## src/rtl/fifo_serial_tx.sv

```systemverilog
// -----------------------------------------------------------------------------
// fifo_serial_tx
//   Pops words from an upstream FIFO and sends each one as a UART-style frame:
//   one start bit (0), WIDTH data bits LSB first, one stop bit (1). Each bit
//   lasts CLKS_PER_BIT clocks. Consecutive frames go out back-to-back while
//   tx_en is high and the FIFO is not empty. Between frames the line carries
//   exactly two high cycles, one for POP and one for LOAD.
//
// Parameters
//   WIDTH         FIFO word width and number of data bits per frame
//   CLKS_PER_BIT  clocks per serial bit, 2..255
//
// Ports
//   clk         clock; every register updates on the rising edge
//   rst_n       synchronous active-low reset
//   tx_en       allows a new frame to start; sampled only in IDLE and at the
//               end of STOP, so dropping it mid-frame never cuts a frame short
//   fifo_empty  upstream FIFO empty flag
//   fifo_rdata  upstream FIFO read data, valid the cycle after a fifo_rd pulse
//   fifo_rd     one-cycle pop request (registered)
//   tx          serial line, idles high (registered)
//   busy        high whenever the FSM is not in IDLE (registered)
//   frame_done  one-cycle pulse on the last cycle of the stop bit (registered)
// -----------------------------------------------------------------------------
module fifo_serial_tx #(
    parameter int WIDTH        = 8,
    parameter int CLKS_PER_BIT = 4
) (
    input  logic             clk,
    input  logic             rst_n,
    input  logic             tx_en,
    input  logic             fifo_empty,
    input  logic [WIDTH-1:0] fifo_rdata,
    output logic             fifo_rd,
    output logic             tx,
    output logic             busy,
    output logic             frame_done
);

    localparam int CW = $clog2(CLKS_PER_BIT);
    localparam int IW = $clog2(WIDTH) + 1;
    localparam logic [CW-1:0] CNT_MAX = CW'(CLKS_PER_BIT - 1);
    localparam logic [IW-1:0] IDX_MAX = IW'(WIDTH - 1);

    typedef enum logic [2:0] {
        ST_IDLE  = 3'd0,
        ST_POP   = 3'd1,
        ST_LOAD  = 3'd2,
        ST_START = 3'd3,
        ST_DATA  = 3'd4,
        ST_STOP  = 3'd5
    } state_t;

    state_t           state_q, state_d;
    logic [WIDTH-1:0] shift_q, shift_d;
    logic [CW-1:0]    cnt_q, cnt_d;
    logic [IW-1:0]    idx_q, idx_d;

    logic tx_q, tx_d;
    logic fifo_rd_q, fifo_rd_d;
    logic busy_q, busy_d;
    logic frame_done_q, frame_done_d;

    // Next-state, shift register and counter logic.
    always_comb begin
        state_d = state_q;
        shift_d = shift_q;
        cnt_d   = cnt_q;
        idx_d   = idx_q;
        case (state_q)
            ST_IDLE: begin
                cnt_d = '0;
                idx_d = '0;
                if (tx_en && !fifo_empty) begin
                    state_d = ST_POP;
                end else begin
                    state_d = ST_IDLE;
                end
            end
            ST_POP: begin
                state_d = ST_LOAD;
            end
            ST_LOAD: begin
                // Data requested in POP is presented by the FIFO this cycle.
                shift_d = fifo_rdata;
                cnt_d   = '0;
                idx_d   = '0;
                state_d = ST_START;
            end
            ST_START: begin
                if (cnt_q == CNT_MAX) begin
                    cnt_d   = '0;
                    state_d = ST_DATA;
                end else begin
                    cnt_d = cnt_q + CW'(1);
                end
            end
            ST_DATA: begin
                if (cnt_q == CNT_MAX) begin
                    cnt_d   = '0;
                    shift_d = shift_q >> 1'b1;
                    if (idx_q == IDX_MAX) begin
                        idx_d   = '0;
                        state_d = ST_STOP;
                    end else begin
                        idx_d = idx_q + IW'(1);
                    end
                end else begin
                    cnt_d = cnt_q + CW'(1);
                end
            end
            ST_STOP: begin
                if (cnt_q == CNT_MAX) begin
                    cnt_d = '0;
                    if (tx_en && !fifo_empty) begin
                        state_d = ST_POP;
                    end else begin
                        state_d = ST_IDLE;
                    end
                end else begin
                    cnt_d = cnt_q + CW'(1);
                end
            end
            default: begin
                state_d = ST_IDLE;
                cnt_d   = '0;
                idx_d   = '0;
            end
        endcase
    end

    // Output values are decoded from the next state, so once registered they
    // line up exactly with the state the FSM occupies.
    always_comb begin
        case (state_d)
            ST_START: tx_d = 1'b0;
            ST_DATA:  tx_d = shift_d[0];
            default:  tx_d = 1'b1;
        endcase
        fifo_rd_d    = (state_d == ST_POP);
        busy_d       = (state_d != ST_IDLE);
        frame_done_d = (state_d == ST_STOP) && (cnt_d == CNT_MAX);
    end

    // State, datapath and output registers with synchronous reset.
    always_ff @(posedge clk) begin
        if (!rst_n) begin
            state_q      <= ST_IDLE;
            shift_q      <= '0;
            cnt_q        <= '0;
            idx_q        <= '0;
            tx_q         <= 1'b1;
            fifo_rd_q    <= 1'b0;
            busy_q       <= 1'b0;
            frame_done_q <= 1'b0;
        end else begin
            state_q      <= state_d;
            shift_q      <= shift_d;
            cnt_q        <= cnt_d;
            idx_q        <= idx_d;
            tx_q         <= tx_d;
            fifo_rd_q    <= fifo_rd_d;
            busy_q       <= busy_d;
            frame_done_q <= frame_done_d;
        end
    end

    assign tx         = tx_q;
    assign fifo_rd    = fifo_rd_q;
    assign busy       = busy_q;
    assign frame_done = frame_done_q;

endmodule

```

## config.mk

```make
export PLATFORM = asap7
export DESIGN_NAME = fifo_serial_tx
export DESIGN_NICKNAME = d
export VERILOG_FILES = /design/src/rtl/fifo_serial_tx.sv
export SDC_FILE = /design/constraint.sdc
export NUM_CORES = 1
export LEC_CHECK = 0
export BUFFER_PORTS_ARGS = -buffer_cell BUFx2_ASAP7_75t_R
export CORE_MARGIN = 1.2
export CORE_UTILIZATION = 25
export CORNER = BC
export DETAILED_ROUTE_END_ITERATION = 8
export PLACE_DENSITY = 0.44
export SLEW_MARGIN = 0
export SYNTH_ARGS = -nofsm -noshare
export SYNTH_HDL_FRONTEND = slang
export SYNTH_SLANG_ARGS = --single-unit
```

## constraint.sdc

```tcl
# times in ps, capacitances in fF
create_clock -name clk -period 210 [get_ports clk]
set_clock_uncertainty 5 [all_clocks]
set_input_delay 21 -clock clk [delete_from_list [all_inputs] [get_ports clk]]
set_output_delay 21 -clock clk [all_outputs]
set_load 2 [all_outputs]
```

==> results.md, run 1 <==
Synth:
- The average size of a mapped cell is 0.130 um2.
- The count of state elements after synthesis is 21.
- The gate count of the mapped netlist is 119.
- The netlist area before placement is 15.5 um2.
- The net count after synthesis is 131.
- By area the synthesized netlist is led by DFFHQNx1 39%, AO22x1 5.9%, OA21x2 5.3%.
- DFFHQNx1 takes more of the synthesized area than any other cell.
- In the synthesized netlist the dominant register cell turns out to be DFFHQNx1.
- The synthesized netlist contains 30 unique library cells.
- The sequential area share after synthesis is 39.4%.
- The share of flip-flops with an asynchronous set or reset is 0%.
- The synthesis warning total is 1.
- The share of the synthesized area in the top cell type is 39.4%.

Global route:
- The global-route wire length before repair is 478 um.
- The maximum number of pins on one net before global-route repair is 19.
- Across every metal layer, demand over resource in global routing totals 3.47%.
- The residual overflow from global routing is 0.
- The via count of the first global-routing pass is 996.

Job:
- The max-capacitance violation count is 0.

Hold path:
- The worst hold path terminates at fifo_rd$_SDFF_PN0_.
- The worst hold path passes through 3 cells.
- The min-delay analysis places its worst path in the category primary input to flip-flop.
- The launch instance of the worst min-delay path is fifo_empty.

STA:
- The worst path in the final design needs a cycle of 188 ps, including I/O delays and setup.
- The sum of negative setup slack is 0 ps.
- Setup violations remaining at the end of the flow were counted as 0.
- Of the available clock period, the critical path in the final layout requires 89.4%.
- The number of pins exceeding their max-slew limit in the final report is 0.
- Headroom to the max-slew limit came out at 83.0%.
- The number of hold violations in the final report was 0.
- At the pin with the least slew margin, the transition time is 54.3 ps.
- Setup repair after global routing left no endpoint under its margin.
- Derived from the worst setup path, the maximum achievable clock frequency is 5320 MHz.

Floorplanning:
- The die covers 106 um2.
- The floorplan step defined a core boundary enclosing 59.2 um2.
- Measured along the x axis, the die boundary spans 10.3 um.
- The cell row count is 28.
- For this configuration, the core starts out at a cell density of 26.2%.
- The height of the die is 10.3 um.
- The number of top-level pins is 16.

Placed design:
- The half-perimeter wire length of the detailed placement result is 212 um.
- The placement-stage cell area is 17.8 um2.
- At the end of routability-driven placement, the weighted congestion stood at 0.497.
- The count of buffers added on input and output ports is 15.

Drt:
- In this run the remaining antenna-violating nets after routing total 0.
- The routed design has 283 um of wire.
- The DRC violation count after routing is 0.
- The total iterations of the first detailed-routing run is 2.
- The detailed router finished its first iteration with 35 violations.
- The amount of wire on M4 after detailed routing is 20 um.
- Dividing the detail-routed via count by the number of cells gives 5.26.
- The routed design uses 127 um of M3 wire.
- The routed length per placed instance is 1.47 um.
- The routed layout has 1010 vias.
- The routed length on M2 is 130 um.

Critical path:
- The largest incremental delay on the critical path is 57 ps.
- Traced cell by cell, the critical path runs through OR3x1 -> OAI21x1 -> AO32x2 -> NOR2x2 -> AND4x2.
- In this run the critical register-to-register path is launched from state_q[0]$_SDFF_PN0_.
- Along the worst path, the maximum fanout reaches 8.
- The worst register-to-register path ends at frame_done$_SDFF_PN0_.
- The nature of the critical path startpoint is a flip-flop.
- The slowest stage cell on the critical path is DFFHQNx1.
- STA puts the critical path data required time at 235 ps.
- The worst setup path is of the flip-flop to flip-flop kind.
- Data on the critical path arrives at its endpoint at 213 ps.
- The slack of the worst reg-to-reg path is 22 ps.
- STA classifies the critical path endpoint as a flip-flop.
- The number of cells on the worst reg-to-reg path is 5.

Clock network:
- In this run, CTS created clock tree buffers numbering 3.
- No sink is reached through more buffers than the 2 on the longest clock path.
- TritonCTS built the clock tree.
- The H-tree depth is 1.
- The setup fix buffers added after clock tree synthesis is 0.
- After clock tree synthesis, the clock-pin slew on the worst setup and hold paths is 27 ps.
- The clock insertion delay at the later pin of the skew report is 35 ps.
- The cell chosen for the clock root is BUFx2.
- The clock sink total is 21.
- After clock tree synthesis, the flow added hold-fix buffers numbering 2.
- The post-cts sizing count is 0.

Final layout:
- The filler cell count in the final layout is 295.
- The share of cells above drive strength 1 is 39.0%.
- 0 antenna diodes ended up in the layout.
- The layout overhead on the synthesized area is 17.4%.
- The number of nets in the final layout is 149.
- The finished cells cover 18.2 um2.
- The area of the multi-input gates is 7.73 um2.
- The area used by sequential logic in the layout is 6.12 um2.

Power:
- Summing internal, switching and leakage power gives 0.279 mW.
- Across the VDD grid, the largest voltage drop is 2.55 mV.
- The cell area power density is 15300 nW/um2.
- The standby leakage power is 10.7 nW.

Status:
- The flow ran to the end, and the final reports show no timing, DRC or antenna violations.
==> power by group <==
part	leakage, nW	internal (mW)	total [mW]	switching [mW]
combinational	7.15	0.0209	0.0422	0.0213
sequential	3.41	0.159	0.164	0.00504
clock	0.174	0.0256	0.0733	0.0477
total	10.7	0.205	0.279	0.0740
==> layout by cell type, fill, tap and decap left out, types with 2 or more instances in the layout <==
cell type	n
OR2x2	3
DFFHQNx1	21
BUFx2	21
AND4x1	2
NOR2x1	9
OA21x2	8
NAND2x1	3
AOI21x1	2
INVx1	18
AO22x1	7
BUFx3	4
AND2x2	5
OA211x2	5
AND3x1	3
OR3x1	4
AOI22x1	2
AO21x1	4
XOR2x2	2
OAI21x1	3
==> layout make-up <==
type,count,area share [%]
well taps,56,8.96
multi-input cells,71,42.4
inverters,19,4.72
repair buffers,21,8.72
flip-flops and latches,21,33.6
clock buffers,4,1.60
==> per-stage QoR <==
| step | worst slack (ps) | cells | util [%] | hold slack [ps] |
|---|---|---|---|---|
| final | 22.2 | 192 | 30.8 | 2.86 |
| after global routing | 15.2 | 192 | 30.8 | 1.79 |
| after CTS | 22.0 | 192 | 30.8 | 2.42 |
| after detailed placement | 19.2 | 186 | 30.0 | 35.3 |
| after global placement | 18.3 | 186 | 30.0 | 35.3 |
| after floorplan | 29.3 | 119 | - | 20.4 |
==> cell families after synthesis <==
group / share of synthesized area [%]
AND/OR/NAND/NOR: 19.7
flip-flops: 39.4
XOR/XNOR: 2.07
AO/OA/AOI/OAI: 28.0
buffers and inverters: 10.8
==> routing by layer <==
| metal | GRT usage [%] | vias up | share of wire, % |
|---|---|---|---|
| M1 | - | 440 | - |
| M2 | 7.60 | 523 | 46 |
| M3 | 6.47 | 41 | 45 |
| M4 | 1.82 | 6 | 7.1 |
| M5 | 1.00 | 0 | 1.4 |
| M6 | 0 | 0 | 0 |
| M7 | 0 | - | 0 |
==> registers in the layout (all words and copies together) (netlist names) <==
name	flops
busy	1
cnt_q	2
fifo_rd	1
frame_done	1
idx_q	4
shift_q	8
state_q	3
tx	1
==> synthesized netlist by cell type, types with 2 or more instances <==
cell      number
DFFHQNx1      21
INVx1         18
NOR2x1         9
OA21x2         8
AO22x1         7
AND2x2         5
OA211x2        5
AO21x1         4
BUFx2          4
OR3x1          4
AND3x1         3
BUFx6f         3
NAND2x1        3
OAI21x1        3
OR2x2          3
AND4x1         2
AOI21x1        2
AOI22x1        2
XOR2x2         2
==> critical path: cells and delay by family (launching register included) <==
kind / cells / cell delay, ps
flip-flops: 1 / 57
AND/OR/NAND/NOR: 3 / 72
AO/OA/AOI/OAI: 2 / 46
==> worst max path at each step <==
stage | start | end | slack (ps)
global route | state_q[0]$_SDFF_PN0_ | frame_done$_SDFF_PN0_ | 15
CTS | state_q[0]$_SDFF_PN0_ | frame_done$_SDFF_PN0_ | 22
floorplan | idx_q[1]$_SDFFE_PN0P_ | frame_done$_SDFF_PN0_ | 29
global placement | state_q[0]$_SDFF_PN0_ | frame_done$_SDFF_PN0_ | 18
finish | state_q[0]$_SDFF_PN0_ | frame_done$_SDFF_PN0_ | 22
detailed placement | state_q[0]$_SDFF_PN0_ | frame_done$_SDFF_PN0_ | 19
Note: power is estimated with default switching activity, not from simulation.
==> inputs of run 2 (changes only) <==
- ABC_AREA: default -> 1
==> results.md, run 2 <==
Floorplanning:
- The core area came to 66.5 um2 (+12%).
- The number of top-level pins came to 16 (unchanged).
- The initial core utilization was 25.6% (-0.62 points).
- The die outline area came to 113 um2 (+7.4%).
- The cell row count is 30 (+7.1%).
- The width of the die is 10.7 um (+3.6%).
- The height of the die is 10.7 um (+3.6%).

Critical path:
- The critical-path maximum fanout is 9 (+1).
- The setup path with the least slack is of type flip-flop to flip-flop.
- STA classifies the critical path endpoint as a flip-flop.
- The endpoint arrival time on the critical path was 218 ps (+5 ps).
- The largest individual stage delay along the critical path comes from the cell DFFHQNx1.
- The largest incremental delay on the critical path is 68 ps (+12 ps).
- The count of buffer and inverter cells on the critical path is 2 (+2).
- The cell family contributing the most delay on the critical path is simple AND/OR/NAND/NOR gates.
- The nature of the critical path startpoint is a flip-flop.
- The most prevalent standard cell on the critical path is NAND2x2.
- The worst path required time is 235 ps (about the same).
- The signal on the critical path passes through INVx4 -> NAND2x2 -> NOR2x2 -> INVx3 -> NAND2x2 -> OAI21x1 -> NAND2x1 -> NAND2x2.

STA:
- The final critical-path setup slack is 17.1 ps (-5.07 ps).
- The achievable frequency is 5180 MHz (-2.6%).
- The sum of negative setup slack was 0 ps (unchanged).
- The number of failing setup endpoints in the final timing report was 0 (unchanged).
- The smallest hold slack is 2.02 ps (-0.836 ps).
- The number of pins exceeding their max-slew limit in the final report is 0 (unchanged).
- The number of hold violations in the final report is 0 (unchanged).
- The relative slew slack came to 78.6% (-4.5 points).
- Setup repair after global routing left no endpoint under its margin.
- The portion of the clock cycle consumed by the worst path in the final layout is 91.9% (+2.4 points).
- The slew at the pin closest to its max-slew limit is 68.6 ps (+14.3 ps).
- The time the final worst path needs with I/O delays and setup is 193 ps (+5.07 ps).

Synth:
- The area fraction in compound gates after synthesis was 24.8% (-3.2 points).
- The sequential area share after synthesis is 36.0% (-3.5 points).
- The synthesis warning total is 1 (unchanged).
- The share of flip-flops with an asynchronous set or reset is 0% (unchanged).
- The share of the synthesized area in the top cell type is 36.0% (-3.5 points).
- The main combinational cell family by area after synthesis is simple AND/OR/NAND/NOR gates.
- The gate count of the mapped netlist is 132 (+11%).
- The share of synthesized cell area in full adder, half adder and majority cells is 0% (unchanged).
- Ranked by total cell area, the synthesized netlist is headed by DFFHQNx1 36%, NOR2x1 7.2%, OA21x2 6.0%.
- The simple-gate area share of the yosys netlist is 26.6% (+6.9 points).
- Yosys instantiated no cell more often than DFFHQNx1.
- The commonest cells after synthesis are 21 x DFFHQNx1, 20 x INVx1, 14 x NOR2x1.
- The net count after synthesis is 144 (+9.9%).
- The number of distinct library cell variants in the gate-level netlist after synthesis is 28 (-6.7%).
- The synthesized-area fraction occupied by xor and xnor cells is 0.942% (-1.1 points).
- The netlist area before placement came to 17.0 um2 (+9.7%).
- The count of state elements after synthesis is 21 (unchanged).
- The average size of a mapped cell came to 0.129 um2 (-1.1%).
- In the synthesized netlist the dominant register cell turns out to be DFFHQNx1.
- The largest total area in the synthesized netlist belongs to DFFHQNx1.

Power:
- The switching power share of the total is 26.5% (+0.051 points).
- The share of power burned in combinational logic is 15.2% (about the same).
- The clock share of power is 32.1% (+5.9 points).
- The peak supply drop is 2.56 mV (+0.18%).
- The net load switching power came to 0.0839 mW (+13%).
- The cell area power density is 15700 nW/um2 (+2.6%).
- The share of power burned in registers is 52.7% (-6.0 points).
- The standby leakage power is 12.1 nW (+12%).
- The cell-internal power is 0.232 mW (+13%).

Final layout:
- The top cell types in the final layout, fill and taps aside, are 21 x DFFHQNx1, 20 x INVx1, 18 x BUFx2.
- The most common cell after layout, fill and taps aside is DFFHQNx1.
- The flip-flop count of the largest register, all copies and words added is 8 (unchanged).
- The filler cell count in the final layout is 321 (+8.8%).
- The number of nets in the final layout was 164 (+10%).
- In the final layout, the registers with the most flip-flops are shift_q: 8 flops, idx_q: 4 flops, state_q: 3 flops.
- The share of the core filled with cells is 30.2% (-0.55 points).
- From synthesis to final layout, the design area changed by 18.1%.
- The share of cells above drive strength 1 came to 35.1% (-3.9 points).
- The area of the multi-input gates is 8.92 um2 (+15%).
- The final instance area is 20.1 um2 (+10%).
- Counting flops per register, the top entry is shift_q.
- The number of antenna diodes was 0 (unchanged).
- The area used by sequential logic in the layout was 6.12 um2 (unchanged).

Global route:
- The maximum number of pins on one net before global-route repair came to 13 (-6).
- The overall global routing resource usage is 3.22% (-0.24 points).
- The global-route wire length before repair is 461 um (-3.6%).
- The residual overflow from global routing came to 0 (unchanged).
- The via count of the first global-routing pass came to 1074 (+7.8%).

Clock network:
- The clock sink total came to 21 (unchanged).
- The number of buffers inserted during clock tree synthesis was 3 (unchanged).
- The total of hold buffers inserted after clock tree synthesis was 0 (-2).
- The clock tree from TritonCTS is done.
- The post-cts sizing count came to 0 (unchanged).
- The clock insertion delay at the later pin of the skew report is 35 ps (about the same).
- The largest buffer count on any clock path is 2 (unchanged).
- The clock transition at the registers of the reported paths is 29 ps (about the same).
- The cell chosen for the clock root is BUFx2.
- The H-tree depth is 1 (unchanged).
- The setup fix buffers added after clock tree synthesis is 0 (unchanged).

Placed design:
- The post-placement worst setup slack is 15.1 ps (-4.08 ps).
- The placement-stage cell area is 19.7 um2 (+10%).
- The half-perimeter wire length of the detailed placement result was 223 um (+5.4%).
- The weighted congestion reported at the end of routability-driven placement came to 0.571 (+15%).
- The port buffer count is 15 (unchanged).

Drt:
- The number of vias after detailed routing is 1044 (+3.4%).
- The routed length per placed instance is 1.32 um (-10%).
- The DRC violation count after routing was 0 (unchanged).
- The number of nets still failing antenna checks after routing is 0 (unchanged).
- The total iterations of the first detailed-routing run came to 2 (unchanged).
- The final wirelength is 279 um (-1.4%).
- The ratio of routed vias to standard cells was 4.95 (-5.9%).
- The number of design-rule violations left by the first detailed-router iteration came to 11 (-69%).

Job:
- The max-capacitance violation count is 0 (unchanged).

Hold path:
- The path class of the tightest hold or removal check is primary input to flip-flop.

Status:
- The run finished with clean final reports.
## run 2: kinds of logic after synthesis
kind of cell,Yosys count
AO/OA/AOI/OAI,37
flip-flops,21
AND/OR/NAND/NOR,42
buffers and inverters,31
XOR/XNOR,1
## run 2: stage by stage
step           instances  power, mW
6_report             211      0.316
5_1_grt              211      0.328
4_1_cts              211      0.320
3_5_place_dp         207      0.221
3_3_place_gp         207      0.221
2_1_floorplan        132      0.214
## run 2: layout make-up
type,instances,share of cell area (%)
Clock buffer,4,2.25
Inverter,28,7.47
Multi-Input combinational cell,80,44.4
Sequential cell,21,30.5
Tap cell,60,8.70
Timing Repair Buffer,18,6.74
## run 2: worst register-to-register path: cells and delay by family (launching register included)
kind	cells	stage delay [ps]
AND/OR/NAND/NOR	5	70
flip-flops	1	68
buffers and inverters	2	29
AO/OA/AOI/OAI	1	15
## run 2: path summary, 6_finish.rpt
check,startpoint,endpoint,slack [ps],cells after the start
setup reg to reg,state_q[1]$_SDFF_PN0_,tx$_SDFF_PN1_,17,8
hold / removal,rst_n,shift_q[5]$_SDFFE_PN0P_,2,2
hold reg to reg,idx_q[1]$_SDFFE_PN0P_,idx_q[1]$_SDFFE_PN0P_,38,1
setup / recovery,state_q[1]$_SDFF_PN0_,tx$_SDFF_PN1_,17,8
## run 2: routing by layer
layer	wire length [um]	vias up	track usage [%]
M6	0	0	0
M5	6	0	0.782
M3	122	36	5.88
M7	0	-	0
M4	21	5	1.51
M2	128	544	7.55
M1	-	459	-
## run 2: power groups by stage
stage | clock (mW) | sequential [mW] | combinational, mW
2_1_floorplan | 0 | 0.169 | 0.0450
3_3_place_gp | 0 | 0.173 | 0.0484
3_5_place_dp | 0 | 0.173 | 0.0484
4_1_cts | 0.105 | 0.167 | 0.0486
5_1_grt | 0.110 | 0.167 | 0.0507
6_report | 0.102 | 0.167 | 0.0481
==> inputs of run 3 (changes only) <==
- ABC_AREA: 1 -> 0
- CORE_UTILIZATION: 25 -> 55
- PLACE_DENSITY: 0.44 -> 0.79
- clock period: 210 -> 230 ps (I/O delays scaled with it)
==> results.md, run 3 (synthesis results as in run 1) <==
Floorplanning:
- The width of the die is 7.71 um (-28%).
- The number of top-level pins is 16 (unchanged).
- The initial core utilization is 57.8% (+32 points).
- The height of the die came to 7.71 um (-28%).
- The die outline area is 59.5 um2 (-48%).
- The cell row count was 19 (-37%).
- The core area is 26.9 um2 (-60%).

Power:
- The cell area power density is 14500 nW/um2 (-8.1%).
- The peak supply drop is 6.61 mV (+160%).
- The standby leakage power came to 10.4 nW (-14%).

Drt:
- The total iterations of the first detailed-routing run is 3 (+1).
- The routed length per placed instance is 1.42 um (+7.0%).
- The ratio of routed vias to standard cells is 5.78 (+17%).
- The number of nets still failing antenna checks after routing was 0 (unchanged).
- The amount of wire on M4 after detailed routing is 21 um (unchanged).
- The total length of routed M3 wires is 113 um (-7.4%).
- The number of vias after detailed routing is 988 (-5.4%).
- The DRC violation count after routing is 0 (unchanged).
- The final wirelength is 242 um (-13%).
- The routed length on M2 came to 98 um (-23%).
- The number of design-rule violations left by the first detailed-router iteration is 14 (+3).

STA:
- The relative slew slack is 79.8% (+1.2 points).
- The achievable frequency is 5180 MHz (-0.17%).
- The portion of the clock cycle consumed by the worst path in the final layout came to 84.0% (-7.8 points).
- The sum of negative setup slack is 0 ps (unchanged).
- The smallest hold slack is 5.83 ps (+3.81 ps).
- The number of hold violations in the final report is 0 (unchanged).
- Setup repair after global routing left no endpoint under its margin.
- The number of pins exceeding their max-slew limit in the final report is 0 (unchanged).
- The slew at the pin closest to its max-slew limit is 64.6 ps (-3.95 ps).
- The time the final worst path needs with I/O delays and setup is 193 ps (+0.323 ps).
- The number of failing setup endpoints in the final timing report is 0 (unchanged).

Clock network:
- The clock transition at the registers of the reported paths is 26 ps (-3 ps).
- The clock tree from TritonCTS is done.
- The post-cts sizing count is 0 (unchanged).
- The cell chosen for the clock root is BUFx2.
- The largest buffer count on any clock path came to 2 (unchanged).
- The clock sink total is 21 (unchanged).
- The clock insertion delay at the later pin of the skew report is 35 ps (about the same).
- The H-tree depth was 1 (unchanged).
- The number of buffers inserted during clock tree synthesis is 3 (unchanged).

Global route:
- The routing usage on M2 is 12.2% (+4.6 points).
- The maximum number of pins on one net before global-route repair is 19 (+6).
- The overall global routing resource usage is 5.23% (+2.0 points).
- The global-route wire length before repair was 408 um (-11%).
- The residual overflow from global routing is 0 (unchanged).
- The via count of the first global-routing pass came to 950 (-12%).
- The M4 capacity usage during global routing came to 1.75% (+0.24 points).
- The fraction of M3 tracks used by global routing is 9.62% (+3.7 points).
- The most utilized layer in the global route result is M2.

Placed design:
- The weighted congestion reported at the end of routability-driven placement is 0.465 (-19%).
- The number of placed cells counting well taps is 165 (-20%).
- The port buffer count is 15 (unchanged).
- The half-perimeter wire length of the detailed placement result is 184 um (-18%).

Status:
- The run finished with clean final reports.

Final layout:
- The number of non-filler instances in the completed layout is 171 (-19%).
- The register containing the most flip-flops in the final layout is shift_q.
- The flip-flop count of the largest register, all copies and words added is 8 (unchanged).
- The share of cells above drive strength 1 is 37.6% (+2.5 points).
- The share of the core filled with cells is 64.9% (+35 points).
- Relative to the synthesized area, the layout overhead comes to 12.3%.
- In the final layout, the registers with the most flip-flops are shift_q: 8 flops, idx_q: 4 flops, state_q: 3 flops.
- The number of antenna diodes is 0 (unchanged).
- Leaving out fill and tap cells, the most frequent cells in the layout are 21 x DFFHQNx1, 21 x BUFx2, 18 x INVx1.
- The number of nets in the final layout was 146 (-11%).

Job:
- The max-capacitance violation count is 0 (unchanged).

Hold path:
- The worst hold path belongs to the class primary input to flip-flop.

Critical path:
- The endpoint arrival time on the critical path is 218 ps (about the same).
- The sort of element at the end of the critical path is a flip-flop.
- The worst path required time came to 254 ps (+19 ps).
- The critical-path maximum fanout is 9 (unchanged).
- The worst setup path is launched from a flip-flop.
- The critical path class is flip-flop to flip-flop.
[run 3: cell count changes in the layout (fill, tap and decap cells not counted), sizes merged, moves of 4 or more]
cell,delta
NAND2,-11
INV,-9
NOR2,-7
AOI21,-5
OA211,+4
OR3,+4
[run 3: repair_timing]
| item | in CTS | in global routing |
|---|---|---|
| hold endpoints to repair | 2 | 0 |
| setup buffers | 0 | 0 |
| hold buffers | 2 | 0 |
[run 3: critical path: stages, from the launching register on]
cell and delay, ps:
DFFHQNx1 66, INVx3 16, OR5x1 33, AO32x2 31, NOR2x2 9, AND4x2 25
[run 3: per-layer routing]
| metal | vias to the layer above | part of all wire, % |
|---|---|---|
| M7 | - | 0 |
| M6 | 0 | 0 |
| M5 | 0 | 3.3 |
| M4 | 13 | 8.7 |
| M3 | 47 | 47 |
| M2 | 494 | 40 |
| M1 | 434 | - |
[run 3: area by class of cell]
cell class | count | area, um2
clock buffers | 4 | 0.292
fillers | 157 | 9.43
inverters | 19 | 0.860
multi-input cells | 71 | 7.73
flip-flops and latches | 21 | 6.12
well taps | 38 | 1.11
repair buffers | 18 | 1.33
[run 3: worst paths after layout]
kind                                            start                     to  slack (ps)  depth (start not counted)
worst max-delay path            state_q[1]$_SDFF_PN0_  frame_done$_SDFF_PN0_          37                          5
worst min-delay path                       fifo_empty     fifo_rd$_SDFF_PN0_           6                          3
worst min register to register  shift_q[0]$_SDFF_PN0_  shift_q[0]$_SDFF_PN0_          40                          2
worst max register to register  state_q[1]$_SDFF_PN0_  frame_done$_SDFF_PN0_          37                          5
[run 3: report_power, final]
part           internal, mW  total [mW]  switching (mW)
logic                0.0184      0.0366          0.0182
registers             0.145       0.151         0.00544
clock network        0.0233      0.0650          0.0417
[run 3: stage by stage]
step | setup slack [ps] | area, um2 | power [mW]
floorplan | 49.3 | 15.5 | 0.186
global placement | 38.1 | 17.0 | 0.192
detailed placement | 34.0 | 17.0 | 0.192
CTS | 37.4 | 17.4 | 0.253
global route | 32.3 | 17.4 | 0.258
finish | 36.8 | 17.4 | 0.252
